This design was run with a modified .lib file in place of the original IHP SG13G2 PDK's. Gate delays, capacitances and power were changed (see the excerpt below), so these are not the results of the original IHP SG13G2. The PDK's .lef, .gds and wire RC files are unchanged.

`config.mk`:
```
export PLATFORM = ihp-sg13g2
export DESIGN_NAME = snake_screen_sequencer
export DESIGN_NICKNAME = d
export VERILOG_FILES = /design/src/rtl/snake_screen_sequencer.sv
export SDC_FILE = /design/constraint.sdc
export NUM_CORES = 1
export LEC_CHECK = 0
export BUFFER_PORTS_ARGS = -buffer_cell sg13g2_buf_2
export CORE_UTILIZATION = 55
export CTS_CLUSTER_SIZE = 7
export DETAILED_ROUTE_END_ITERATION = 8
export GPL_ROUTABILITY_DRIVEN = 0
export LIB_FILES = /design/modified/sg13g2_stdcell_typ_1p20V_25C.lib
export PLACE_DENSITY_LB_ADDON = 0.1
export SLEW_MARGIN = 10
export SYNTH_ARGS = -nofsm -noshare
export SYNTH_HDL_FRONTEND = slang
export SYNTH_SLANG_ARGS = --single-unit
```
`constraint.sdc`:
```
create_clock -name CLK -period 1.28 [get_ports CLK]
set_input_delay 0.128 -clock CLK [delete_from_list [all_inputs] [get_ports CLK]]
set_output_delay 0.128 -clock CLK [all_outputs]
set_load 0.02 [all_outputs]
```
`src/rtl/snake_screen_sequencer.sv`:
```
// snake_screen_sequencer: frame-synchronous VGA screen selector with blinking, timed win/lose screens
//   CLK, RSTn (async, active-low); Frame_Tick, Ready_Sig, Start_Key, Win_Sig, Lose_Sig in;
//   Start/Game/Win/Lose_RGB[2:0] in; Start/Game/Win/Lose_En, Game_Rst, State[1:0],
//   Red_Sig/Green_Sig/Blue_Sig out.
module snake_screen_sequencer #(
  parameter int HOLD_FRAMES  = 180,
  parameter int BLINK_FRAMES = 30
) (
  input  logic       CLK,
  input  logic       RSTn,
  input  logic       Frame_Tick,
  input  logic       Ready_Sig,
  input  logic       Start_Key,
  input  logic       Win_Sig,
  input  logic       Lose_Sig,
  input  logic [2:0] Start_RGB,
  input  logic [2:0] Game_RGB,
  input  logic [2:0] Win_RGB,
  input  logic [2:0] Lose_RGB,
  output logic       Start_En,
  output logic       Game_En,
  output logic       Win_En,
  output logic       Lose_En,
  output logic       Game_Rst,
  output logic [1:0] State,
  output logic       Red_Sig,
  output logic       Green_Sig,
  output logic       Blue_Sig
);
  typedef enum logic [1:0] {START, PLAY, WIN, LOSE} state_t;
  state_t state, nxt;
  logic key_d, pend_go, pend_win, pend_lose, pend_skip, blank, play_d, game_rst;
  logic [7:0] frame_cnt, blink_cnt;
  logic rise, end_screen, blink_end;
  logic [2:0] src;
  assign rise       = Start_Key & ~key_d;
  assign end_screen = state[1];
  assign blink_end  = blink_cnt == 8'(BLINK_FRAMES - 1);
  // Transitions only on frame boundaries; WIN outranks LOSE when both are pending.
  always_comb begin
    nxt = state;
    if (Frame_Tick)
      case (state)
        START:   nxt = pend_go ? PLAY : START;
        PLAY:    nxt = pend_win ? WIN : pend_lose ? LOSE : PLAY;
        default: nxt = (pend_skip || frame_cnt == 8'(HOLD_FRAMES - 1)) ? START : state;
      endcase
  end
  always_ff @(posedge CLK or negedge RSTn)
    if (!RSTn) begin
      state     <= START;
      key_d     <= 1'b0;
      pend_go   <= 1'b0;
      pend_win  <= 1'b0;
      pend_lose <= 1'b0;
      pend_skip <= 1'b0;
      frame_cnt <= 8'd0;
      blink_cnt <= 8'd0;
      blank     <= 1'b0;
      play_d    <= 1'b0;
      game_rst  <= 1'b0;
    end else begin
      key_d    <= Start_Key;
      play_d   <= state == PLAY;
      game_rst <= state == PLAY && !play_d;
      state    <= nxt;
      if (nxt != state) begin
        pend_go   <= 1'b0;
        pend_win  <= 1'b0;
        pend_lose <= 1'b0;
        pend_skip <= 1'b0;
        frame_cnt <= 8'd0;
        blink_cnt <= 8'd0;
        blank     <= 1'b0;
      end else begin
        pend_go   <= pend_go   | (state == START & rise);
        pend_win  <= pend_win  | (state == PLAY & Win_Sig);
        pend_lose <= pend_lose | (state == PLAY & Lose_Sig);
        pend_skip <= pend_skip | (end_screen & rise);
        if (Frame_Tick && end_screen) begin
          frame_cnt <= frame_cnt == 8'hFF ? frame_cnt : frame_cnt + 8'd1;
          blink_cnt <= blink_end ? 8'd0 : blink_cnt + 8'd1;
          blank     <= blank ^ blink_end;
        end
      end
    end
  assign State    = state;
  assign Start_En = state == START;
  assign Game_En  = state == PLAY;
  assign Win_En   = state == WIN;
  assign Lose_En  = state == LOSE;
  assign Game_Rst = game_rst;
  assign src = state == START ? Start_RGB : state == PLAY ? Game_RGB : state == WIN ? Win_RGB : Lose_RGB;
  assign {Red_Sig, Green_Sig, Blue_Sig} = (Ready_Sig & ~blank) ? src : 3'b000;
endmodule

```
`ihp-sg13g2_excerpts/config.mk`:
```
# Excerpt of ihp-sg13g2/config.mk
# A value set with ?= is a default, which the design's own settings replace.
export DONT_USE_CELLS += \
sg13g2_lgcp_1 \
sg13g2_sighold \
sg13g2_slgcp_1 \
sg13g2_dfrbp_2
export CORE_MARGIN ?= 17.5
export PLACE_DENSITY ?= 0.65
export MIN_ROUTING_LAYER    ?= Metal2
export MAX_ROUTING_LAYER    ?= Metal5
```
`ihp-sg13g2_excerpts/tech.lef`:
```
# Excerpt of ihp-sg13g2/lef/sg13g2_tech.lef
LAYER Metal1
  TYPE ROUTING ;
  DIRECTION HORIZONTAL ;
  PITCH 0.42 ;
  WIDTH 0.16 ;
END Metal1
LAYER Metal2
  TYPE ROUTING ;
  DIRECTION VERTICAL ;
  PITCH 0.48 ;
  WIDTH 0.20 ;
END Metal2
LAYER Metal3
  TYPE ROUTING ;
  DIRECTION HORIZONTAL ;
  PITCH 0.42 ;
  WIDTH 0.20 ;
END Metal3
LAYER Metal4
  TYPE ROUTING ;
  DIRECTION VERTICAL ;
  PITCH 0.48 ;
  WIDTH 0.20 ;
END Metal4
LAYER Metal5
  TYPE ROUTING ;
  DIRECTION HORIZONTAL ;
  PITCH 0.42 ;
  WIDTH 0.20 ;
END Metal5
# Excerpt of ihp-sg13g2/lef/sg13g2_stdcell.lef
SITE CoreSite
  CLASS CORE ;
  SIZE 0.48 BY 3.78 ;
END CoreSite
```
`ihp-sg13g2_excerpts/setRC.tcl`:
```
# Excerpt of ihp-sg13g2/setRC.tcl
# kohm/um and pF/um, for estimates until the routed wires are extracted.
set_layer_rc -layer Metal2 -resistance 2.53519E-03 -capacitance 1.69121E-04
set_layer_rc -layer Metal3 -resistance 1.54329E-03 -capacitance 1.82832E-04
set_layer_rc -layer Metal4 -resistance 6.31424E-04 -capacitance 1.66454E-04
set_layer_rc -layer Metal5 -resistance 6.84051E-04 -capacitance 8.57431E-05
set_wire_rc -signal -resistance 2.07259E-03 -capacitance 1.73072E-04
set_wire_rc -clock -resistance 2.48603E-03 -capacitance 1.44812E-04
```
`ihp-sg13g2_excerpts/modified/cells.lib`:
```
/* modified .lib (not the original values) */
/* Excerpt of the modified library that the flow read. Cells: for some kinds of gate, the type with
   the most total area after synthesis. It also covers part of the worst setup path after synthesis.
   Some of that path's arcs have their delay table, with only the index points near the path's slews
   and loads. The other tables are samples, cut to their first index points. Other cells, attributes
   and tables are omitted. */
/* /design/modified/sg13g2_stdcell_typ_1p20V_25C.lib (modified) */
library (sg13g2_stdcell_typ_1p20V_25C) {
  delay_model : table_lookup;
  capacitive_load_unit (1,pf);
  leakage_power_unit : "1pW";
  time_unit : "1ns";
  voltage_unit : "1V";
  input_threshold_pct_fall : 50;
  input_threshold_pct_rise : 50;
  nom_voltage : 1.2;
  output_threshold_pct_fall : 50;
  output_threshold_pct_rise : 50;
  slew_lower_threshold_pct_fall : 20;
  slew_lower_threshold_pct_rise : 20;
  slew_upper_threshold_pct_fall : 80;
  slew_upper_threshold_pct_rise : 80;
  power_lut_template (POWER_7x7ds1) {
    variable_1 : input_transition_time;
    variable_2 : total_output_net_capacitance;
  }
  lu_table_template (TIMING_DELAY_7x7ds1) {
    variable_1 : input_net_transition;
    variable_2 : total_output_net_capacitance;
  }
  power_lut_template (passive_POWER_7x1ds1) {
    variable_1 : input_transition_time;
  }
  cell (sg13g2_a21oi_1) {
    area : 9.072;
    cell_leakage_power : 105.319;
    pin (Y) {
      direction : "output";
      function : "!((A1*A2)+B1)";
      timing () {
        related_pin : "A1";
        timing_sense : negative_unate;
        timing_type : combinational;
        cell_rise (TIMING_DELAY_7x7ds1) {
          index_1 ("0.0186, 0.0966");
          index_2 ("0.001, 0.0234, 0.039");
          values ( \
            "0.0347135, 0.13224, 0.198865", \
            "0.0537594, 0.15626, 0.223198" \
          );
        }
      }
    }
    pin (A1) {
      direction : "input";
      capacitance : 0.00334545;
    }
    pin (A2) {
      direction : "input";
      capacitance : 0.00338493;
    }
    pin (B1) {
      direction : "input";
      capacitance : 0.0031949;
    }
  }
  cell (sg13g2_and2_1) {
    area : 9.072;
    cell_leakage_power : 101.831;
    pin (X) {
      direction : "output";
      function : "(A*B)";
    }
    pin (A) {
      direction : "input";
      capacitance : 0.00254256;
    }
    pin (B) {
      direction : "input";
      capacitance : 0.00253612;
    }
  }
  cell (sg13g2_and3_1) {
    area : 12.7008;
    pin (X) {
      direction : "output";
      function : "(A*B*C)";
      timing () {
        related_pin : "C";
        timing_sense : positive_unate;
        timing_type : combinational;
        cell_rise (TIMING_DELAY_7x7ds1) {
          index_1 ("0.0966, 0.174, 0.3294");
          index_2 ("0.001, 0.0234");
          values ( \
            "0.16368, 0.257934", \
            "0.189446, 0.285508", \
            "0.228755, 0.328522" \
          );
        }
      }
    }
    pin (A) {
      direction : "input";
      capacitance : 0.00253572;
    }
    pin (B) {
      direction : "input";
      capacitance : 0.00251441;
    }
    pin (C) {
      direction : "input";
      capacitance : 0.00252248;
    }
  }
  cell (sg13g2_buf_1) {
    area : 7.2576;
    cell_leakage_power : 103.698;
    pin (X) {
      direction : "output";
      function : "A";
    }
    pin (A) {
      direction : "input";
      capacitance : 0.00221812;
    }
  }
  cell (sg13g2_buf_8) {
    area : 23.5872;
    pin (X) {
      direction : "output";
      function : "A";
      timing () {
        related_pin : "A";
        timing_sense : positive_unate;
        timing_type : combinational;
        cell_rise (TIMING_DELAY_7x7ds1) {
          index_1 ("0.0966, 0.174");
          index_2 ("0.001, 0.1872");
          values ( \
            "0.0815003, 0.145895", \
            "0.1029, 0.169003" \
          );
        }
      }
    }
    pin (A) {
      direction : "input";
      capacitance : 0.00839446;
    }
  }
  cell (sg13g2_dfrbpq_1) {
    area : 48.9888;
    cell_leakage_power : 393.097;
    pin (Q) {
      direction : "output";
      function : "IQ";
      timing () {
        related_pin : "CLK";
        timing_sense : non_unate;
        timing_type : rising_edge;
        cell_rise (TIMING_DELAY_7x7ds1) {
          index_1 ("0.0186, 0.0966");
          index_2 ("0.001, 0.0234, 0.039");
          values ( \
            "0.121923, 0.172814, 0.2066", \
            "0.151229, 0.202568, 0.236445" \
          );
        }
      }
    }
    pin (CLK) {
      direction : "input";
      capacitance : 0.00285277;
      internal_power () {
        rise_power (passive_POWER_7x1ds1) {
          index_1 ("0.0186, 0.0966, 0.174");
          values ( \
            "0.00629668, 0.00607648, 0.00609153" \
          );
        }
      }
    }
    pin (D) {
      direction : "input";
      capacitance : 0.00146221;
    }
    pin (RESET_B) {
      direction : "input";
      capacitance : 0.00523926;
    }
    ff (IQ,IQN) {
      clear : "RESET_B'";
      clocked_on : "CLK";
      next_state : "D";
    }
  }
  cell (sg13g2_inv_1) {
    area : 5.4432;
    cell_leakage_power : 79.384;
    pin (Y) {
      direction : "output";
      function : "!(A)";
      timing () {
        related_pin : "A";
        timing_sense : negative_unate;
        timing_type : combinational;
        cell_rise (TIMING_DELAY_7x7ds1) {
          index_1 ("0.0186, 0.0966, 0.174");
          index_2 ("0.001, 0.0234");
          values ( \
            "0.0193308, 0.0798031", \
            "0.0374434, 0.119736", \
            "0.0464917, 0.151368" \
          );
        }
      }
    }
    pin (A) {
      direction : "input";
      capacitance : 0.0026954;
    }
  }
  cell (sg13g2_mux4_1) {
    area : 38.1024;
    cell_leakage_power : 371.98;
    pin (X) {
      direction : "output";
      function : "(A0*(!S0*!S1))+(A1*(S0*!S1))+(A2*(!S0*S1))+(A3*(S0*S1))";
      timing () {
        related_pin : "A0";
        timing_sense : positive_unate;
        timing_type : combinational;
        cell_rise (TIMING_DELAY_7x7ds1) {
          index_1 ("0.0186, 0.0966");
          index_2 ("0.001, 0.0234, 0.039");
          values ( \
            "0.155367, 0.245408, 0.29622", \
            "0.192604, 0.282797, 0.333629" \
          );
        }
      }
      internal_power () {
        related_pin : "S1";
        rise_power (POWER_7x7ds1) {
          index_1 ("0.0186, 0.0966");
          index_2 ("0.001, 0.0234, 0.039");
          values ( \
            "0.00669282, 0.0069621, 0.00700323", \
            "0.00695688, 0.00728304, 0.00730446" \
          );
        }
      }
    }
    pin (A0) {
      direction : "input";
      capacitance : 0.00236504;
    }
    pin (A1) {
      direction : "input";
      capacitance : 0.00234578;
    }
    pin (A2) {
      direction : "input";
      capacitance : 0.00236389;
    }
    pin (A3) {
      direction : "input";
      capacitance : 0.00241639;
    }
    pin (S0) {
      direction : "input";
      capacitance : 0.00701146;
    }
    pin (S1) {
      direction : "input";
      capacitance : 0.00426534;
    }
  }
  cell (sg13g2_nand3_1) {
    area : 9.072;
    cell_leakage_power : 95.0314;
    pin (Y) {
      direction : "output";
      function : "!(A*B*C)";
    }
    pin (A) {
      direction : "input";
      capacitance : 0.00348452;
    }
    pin (B) {
      direction : "input";
      capacitance : 0.00364148;
    }
    pin (C) {
      direction : "input";
      capacitance : 0.0036048;
    }
  }
  cell (sg13g2_nand4_1) {
    area : 10.8864;
    pin (Y) {
      direction : "output";
      function : "!(A*B*C*D)";
      timing () {
        related_pin : "A";
        timing_sense : negative_unate;
        timing_type : combinational;
        cell_fall (TIMING_DELAY_7x7ds1) {
          index_1 ("0.0186, 0.0966");
          index_2 ("0.0234, 0.039, 0.0648");
          values ( \
            "0.203141, 0.308495, 0.482445", \
            "0.231771, 0.33752, 0.511891" \
          );
        }
      }
    }
    pin (A) {
      direction : "input";
      capacitance : 0.00347395;
    }
    pin (B) {
      direction : "input";
      capacitance : 0.00364251;
    }
    pin (C) {
      direction : "input";
      capacitance : 0.00366517;
    }
    pin (D) {
      direction : "input";
      capacitance : 0.0036292;
    }
  }
  cell (sg13g2_nor2_1) {
    area : 7.2576;
    cell_leakage_power : 95.362;
    pin (Y) {
      direction : "output";
      function : "!(A+B)";
      internal_power () {
        related_pin : "B";
        rise_power (POWER_7x7ds1) {
          index_1 ("0.0186, 0.0966, 0.174");
          index_2 ("0.001, 0.0234");
          values ( \
            "0.00210409, 0.00249764", \
            "0.00202551, 0.00225905", \
            "0.00217066, 0.00223821" \
          );
        }
      }
    }
    pin (A) {
      direction : "input";
      capacitance : 0.00276702;
    }
    pin (B) {
      direction : "input";
      capacitance : 0.00265634;
    }
  }
  cell (sg13g2_nor3_2) {
    area : 16.3296;
    pin (Y) {
      direction : "output";
      function : "!(A+B+C)";
      timing () {
        related_pin : "B";
        timing_sense : negative_unate;
        timing_type : combinational;
        cell_rise (TIMING_DELAY_7x7ds1) {
          index_1 ("0.174, 0.3294");
          index_2 ("0.001, 0.0468");
          values ( \
            "0.0965387, 0.301948", \
            "0.11329, 0.348449" \
          );
        }
      }
    }
    pin (A) {
      direction : "input";
      capacitance : 0.00524132;
    }
    pin (B) {
      direction : "input";
      capacitance : 0.00523414;
    }
    pin (C) {
      direction : "input";
      capacitance : 0.00507038;
    }
  }
  cell (sg13g2_o21ai_1) {
    area : 9.072;
    cell_leakage_power : 78.5168;
    pin (Y) {
      direction : "output";
      function : "!((A1+A2)*B1)";
      timing () {
        related_pin : "A1";
        timing_sense : negative_unate;
        timing_type : combinational;
        cell_rise (TIMING_DELAY_7x7ds1) {
          index_1 ("0.0186, 0.0966, 0.174");
          index_2 ("0.001, 0.0234, 0.039");
          values ( \
            "0.062831, 0.210209, 0.311125", \
            "0.0896274, 0.24067, 0.341852", \
            "0.107051, 0.266739, 0.368291" \
          );
        }
      }
    }
    pin (A1) {
      direction : "input";
      capacitance : 0.00340527;
    }
    pin (A2) {
      direction : "input";
      capacitance : 0.00337401;
    }
    pin (B1) {
      direction : "input";
      capacitance : 0.00324173;
    }
  }
  cell (sg13g2_or2_1) {
    area : 9.072;
    cell_leakage_power : 72.3838;
    pin (X) {
      direction : "output";
      function : "(A+B)";
      timing () {
        related_pin : "A";
        timing_sense : positive_unate;
        timing_type : combinational;
        cell_rise (TIMING_DELAY_7x7ds1) {
          index_1 ("0.0186, 0.0966, 0.174");
          index_2 ("0.001, 0.0234");
          values ( \
            "0.0518574, 0.112554", \
            "0.086048, 0.147226", \
            "0.108097, 0.170075" \
          );
        }
      }
    }
    pin (A) {
      direction : "input";
      capacitance : 0.00301187;
    }
    pin (B) {
      direction : "input";
      capacitance : 0.00280249;
    }
  }
  cell (sg13g2_xor2_1) {
    area : 14.5152;
    cell_leakage_power : 120.131;
    pin (X) {
      direction : "output";
      function : "(A^B)";
      timing () {
        related_pin : "A";
        timing_sense : non_unate;
        timing_type : combinational;
        cell_rise (TIMING_DELAY_7x7ds1) {
          index_1 ("0.0186, 0.0966");
          index_2 ("0.001, 0.0234");
          values ( \
            "0.0581389, 0.18876", \
            "0.0864662, 0.221529" \
          );
        }
      }
    }
    pin (A) {
      direction : "input";
      capacitance : 0.00660706;
    }
    pin (B) {
      direction : "input";
      capacitance : 0.00590595;
    }
  }
}
```
The following results are with the modified .lib, not the original.
# Use of the excerpt's cells after synthesis
[synth_cell_usage] cell="dfrbpq_1" n=26 total_area_um2=1273.7
[synth_cell_usage] cell="nor2_1" n=21 total_area_um2=152.4
[synth_cell_usage] cell="mux4_1" n=3 total_area_um2=114.3
[synth_cell_usage] cell="a21oi_1" n=10 total_area_um2=90.7
[synth_cell_usage] cell="xor2_1" n=6 total_area_um2=87.1
[synth_cell_usage] cell="and2_1" n=7 total_area_um2=63.5
[synth_cell_usage] cell="nand3_1" n=6 total_area_um2=54.4
[synth_cell_usage] cell="and3_1" n=3 total_area_um2=38.1
[synth_cell_usage] cell="buf_1" n=5 total_area_um2=36.3
[synth_cell_usage] cell="o21ai_1" n=4 total_area_um2=36.3
[synth_cell_usage] cell="inv_1" n=6 total_area_um2=32.7
[synth_cell_usage] cell="nand4_1" n=3 total_area_um2=32.7
[synth_cell_usage] cell="buf_8" n=1 total_area_um2=23.6
[synth_cell_usage] cell="nor3_2" n=1 total_area_um2=16.3
[synth_cell_usage] cell="or2_1" n=1 total_area_um2=9.1
[synth_cell_usage] cell="other types (11)" n=39 total_area_um2=404.5
[synth_cell_usage] cell="total" n=142 total_area_um2=2465.7

# Slew, load and delay along the worst setup path after synthesis
# OpenSTA, ideal clock, no wires.
[synth_launch] path_kind="register -> register" launch_clk_at_ns=0.0000
[synth_arcs] cell="dfrbpq_1" pins="CLK -> Q" edge_in_out="rise -> rise" in_slew_ns=0.0000 fanout=5 load_cap_pF=0.0358 arc_delay_ns=0.1925 t_out_ns=0.1925
[synth_arcs] cell="buf_8" pins="A -> X" edge_in_out="rise -> rise" in_slew_ns=0.1191 fanout=10 load_cap_pF=0.0343 arc_delay_ns=0.0993 t_out_ns=0.2919
[synth_arcs] cell="nand4_1" pins="A -> Y" edge_in_out="rise -> fall" in_slew_ns=0.0303 fanout=8 load_cap_pF=0.0268 arc_delay_ns=0.2308 t_out_ns=0.5226
[synth_arcs] cell="nor3_2" pins="B -> Y" edge_in_out="fall -> rise" in_slew_ns=0.2749 fanout=3 load_cap_pF=0.0087 arc_delay_ns=0.1454 t_out_ns=0.6680
[synth_arcs] cell="and3_1" pins="C -> X" edge_in_out="rise -> rise" in_slew_ns=0.1110 fanout=1 load_cap_pF=0.0027 arc_delay_ns=0.1757 t_out_ns=0.8437
[synth_arcs] cell="nor3_1" pins="C -> Y" edge_in_out="rise -> fall" in_slew_ns=0.0396 fanout=1 load_cap_pF=0.0015 arc_delay_ns=0.0292 t_out_ns=0.8729
[synth_capture] arrival_ns=0.8729 t_required_ns=1.1840 path_slack_ns=0.3111

The following results are with the modified .lib, not the original.
==> metrics <==
status=completed; internal power=~1200 µW; Max-Slew Margin vs Limit=92.0%; main combinational cell family by area after synthesis=simple AND/OR/NAND/NOR gates; total global-route track usage=6.00%; Critical path origin=State[1]$_DFF_PN0_; CP Launch Type=flip-flop; post-cts sizing count=0; Hold Fails Final Rpt=0; Worst EP arrival=0.92 ns; max-fanout violation count=0; final worst-path cycle share=82.0%; Synth Flop Type=dfrbpq_1; Synth cell types=26; endpoints failing setup=0; final hold slack=about 0.024 ns; synth-to-layout area growth=13.4%; CTS tree=built; final instance area=roughly 2800 µm²; crit path time final=about 1.0 ns; row count=17; Vias=1076; P per Cell Area=679 nW/µm²; Overflow after GRT=0; Final TNS setup=0 ns; fin. max-slew vios=0; dpl hpwl=between 3000 and 4000 µm; synthesized net count=between 150 and 200; Metal3 usage=9.35%; fillers=215; number of antenna diodes=0; clk_skew=0.00615 ns; Critical Path, Cell by Cell=buf_1 > mux4_1 > and2_1 > buf_2; Clock power frac=13.0%; Die Area=just over 10000 µm²; Multi-input gate area=roughly 1100 µm²; post-synthesis compound-gate area fraction=under 10%; type of the worst min-delay path=input port to flip-flop; share of cells above drive strength 1=19.9%; number of global-route vias before repair=between 1000 and 1500; root buffer cell=buf_2; DRT Wirelength=4150 µm; cell count after synthesis=between 100 and 150; r2r worst-path depth=5; simple-gate area share of the yosys netlist=roughly 27%; #FFs+latches synth=26; mux share of post-synthesis cell area=5.37%; cell area after synthesis=around 2500 µm²; CTS clk-pin slew, worst paths=approximately 0.060 ns; DRC=0; Metal4 Use GR=0%; Max VDD drop=between 4 and 5 mV; # nets final=200; DRT Pass-1 Iters=4; Comb pwr share=38.0%; Hold EP=key_d$_DFF_PN0_; slowest CP cell=dfrbpq_1; Warnings, synthesis=1; capture point of the worst reg-to-reg path=frame_cnt[4]$_DFFE_PN0P_; mean number of vias per cell=5.94; Well Taps=0; Initial Util=between 50% and 60%; hold buffers post-CTS=0; Routed WL per cell=about 23 µm; area of placed instances=2740 µm²; first-pass GRT wire length=6880 µm; post-CTS setup buffers=0; busiest grt layer=Metal2; flip-flop and latch area=1270 µm²; hold path start=Start_Key; worst-path fanout max=8; Die W=around 100 µm; Worst R2R Setup Slack=~0.29 ns; largest net degree at the start of global routing=9; clock buffer count from CTS=5; Final ANT Viol Nets=0; RSZ-0062 raised after global routing=false; clk buf depth=2; WHS Path Cells=1; Required @ worst endpoint=between 1 and 1.5 ns; RR Startpoint=State[0]$_DFF_PN0_; CP Capture Type=output pin; Lkg Pwr=~0.073 µW; sequential-to-total area share from yosys stat=about half; Sw Pwr=689 µW; chip height=approximately 100 µm; CP max stage delay=0.20 ns; Max Cap Viol=0; Clk Latency, worst-skew pair=0.18 ns; grt Metal2 use=between 15 and 20%; initial antenna violation count=0; worst setup path class=flip-flop to output pin; DR iter-0 viols=between 40 and 50; fmax=953 MHz; Net Sw Frac=a little over a third; I/O pins=29; CORE AREA=~4300 µm²; Clock Sink Count=26; quantity of I/O buffers inserted on ports=28; final core utilization=65.7%; H-tree depth=2; Sequential Power Share=between 40% and 50%; Worst-Margin Slew=~0.20 ns; post-synthesis xor/xnor area fraction=around 5.3%; syn_area_per_cell=between 15 and 20 µm²
==> cells in the final DEF (no fill, tap or decap), types with 7 or more instances in the layout <==
cell      count
buf_1         9
nand2_1       7
buf_2        33
and2_1        7
nor3_1       10
dfrbpq_1     26
inv_1         8
nor2_1       21
a21oi_1      10
==> Yosys cell counts (all sizes together) (5+ instances only) <==
library cell	n	area, µm²
inv	6	32.7
nor2	21	152
nand2b	5	45.4
and2	7	63.5
nand2	7	50.8
nor3	11	107
nand3	6	54.4
a21oi	10	90.7
xor2	6	87.1
nor2b	5	45.4
dfrbpq	26	1270
buf	6	59.9
==> power groups by stage <==
| stage | logic, µW | clock network (µW) | registers, µW |
|---|---|---|---|
| after CTS | 730 | 255 | 932 |
| after floorplan | 522 | 0 | 919 |
| after global placement | 716 | 0 | 938 |
| final | 721 | 247 | 930 |
| after global routing | 802 | 286 | 956 |
| after detailed placement | 728 | 0 | 943 |
==> cell type report <==
type / count / area share [%]
clock buffers: 5 / 1.62
clock inverters: 2 / 0.389
inverters: 6 / 1.17
multi-input cells: 104 / 39.3
repair buffers: 38 / 11.9
flip-flops and latches: 26 / 45.6
==> per-layer routing <==
metal / vias up / wire length [µm]
Metal3: 15 / 1870
Metal5: - / 0
Metal2: 476 / 2210
Metal4: 0 / 65
Metal1: 585 / -
==> worst max-delay path, delay by kind of cell (launching register included) <==
family                 cells  cell delay [ns]
buffers and inverters      2             0.25
flip-flops                 1             0.20
multiplexers               1             0.19
AND/OR/NAND/NOR            1             0.10
==> worst max-delay path by stage <==
stage	to	slack (ns)	depth (start not counted)
finish	Red_Sig	0.23	4
floorplan	frame_cnt[6]$_DFFE_PN0P_	0.31	5
detailed placement	frame_cnt[4]$_DFFE_PN0P_	0.29	6
global route	Blue_Sig	0.15	4
CTS	Blue_Sig	0.22	4
global placement	frame_cnt[1]$_DFFE_PN0P_	0.34	6
==> registers in the layout (all words and copies together), names as in the netlist <==
| name | count |
|---|---|
| pend_lose | 1 |
| blink_cnt | 8 |
| play_d | 1 |
| frame_cnt | 8 |
| pend_skip | 1 |
| key_d | 1 |
| State | 2 |
| pend_go | 1 |
| pend_win | 1 |
| blank | 1 |
| Game_Rst | 1 |
==> logic make-up after synthesis <==
family	count (synthesis)
AND/OR/NAND/NOR	74
flip-flops	26
AO/OA/AOI/OAI	17
multiplexers	4
buffers and inverters	12
XOR/XNOR	9
==> metrics by stage <==
stage / worst slack, ns / std cells / total power (µW)
floorplan: 0.311 / 142 / 1440
global placement: 0.338 / 174 / 1650
detailed placement: 0.287 / 174 / 1670
CTS: 0.215 / 181 / 1920
global route: 0.149 / 181 / 2040
finish: 0.230 / 181 / 1900
Power figures use the tool's default switching activity.
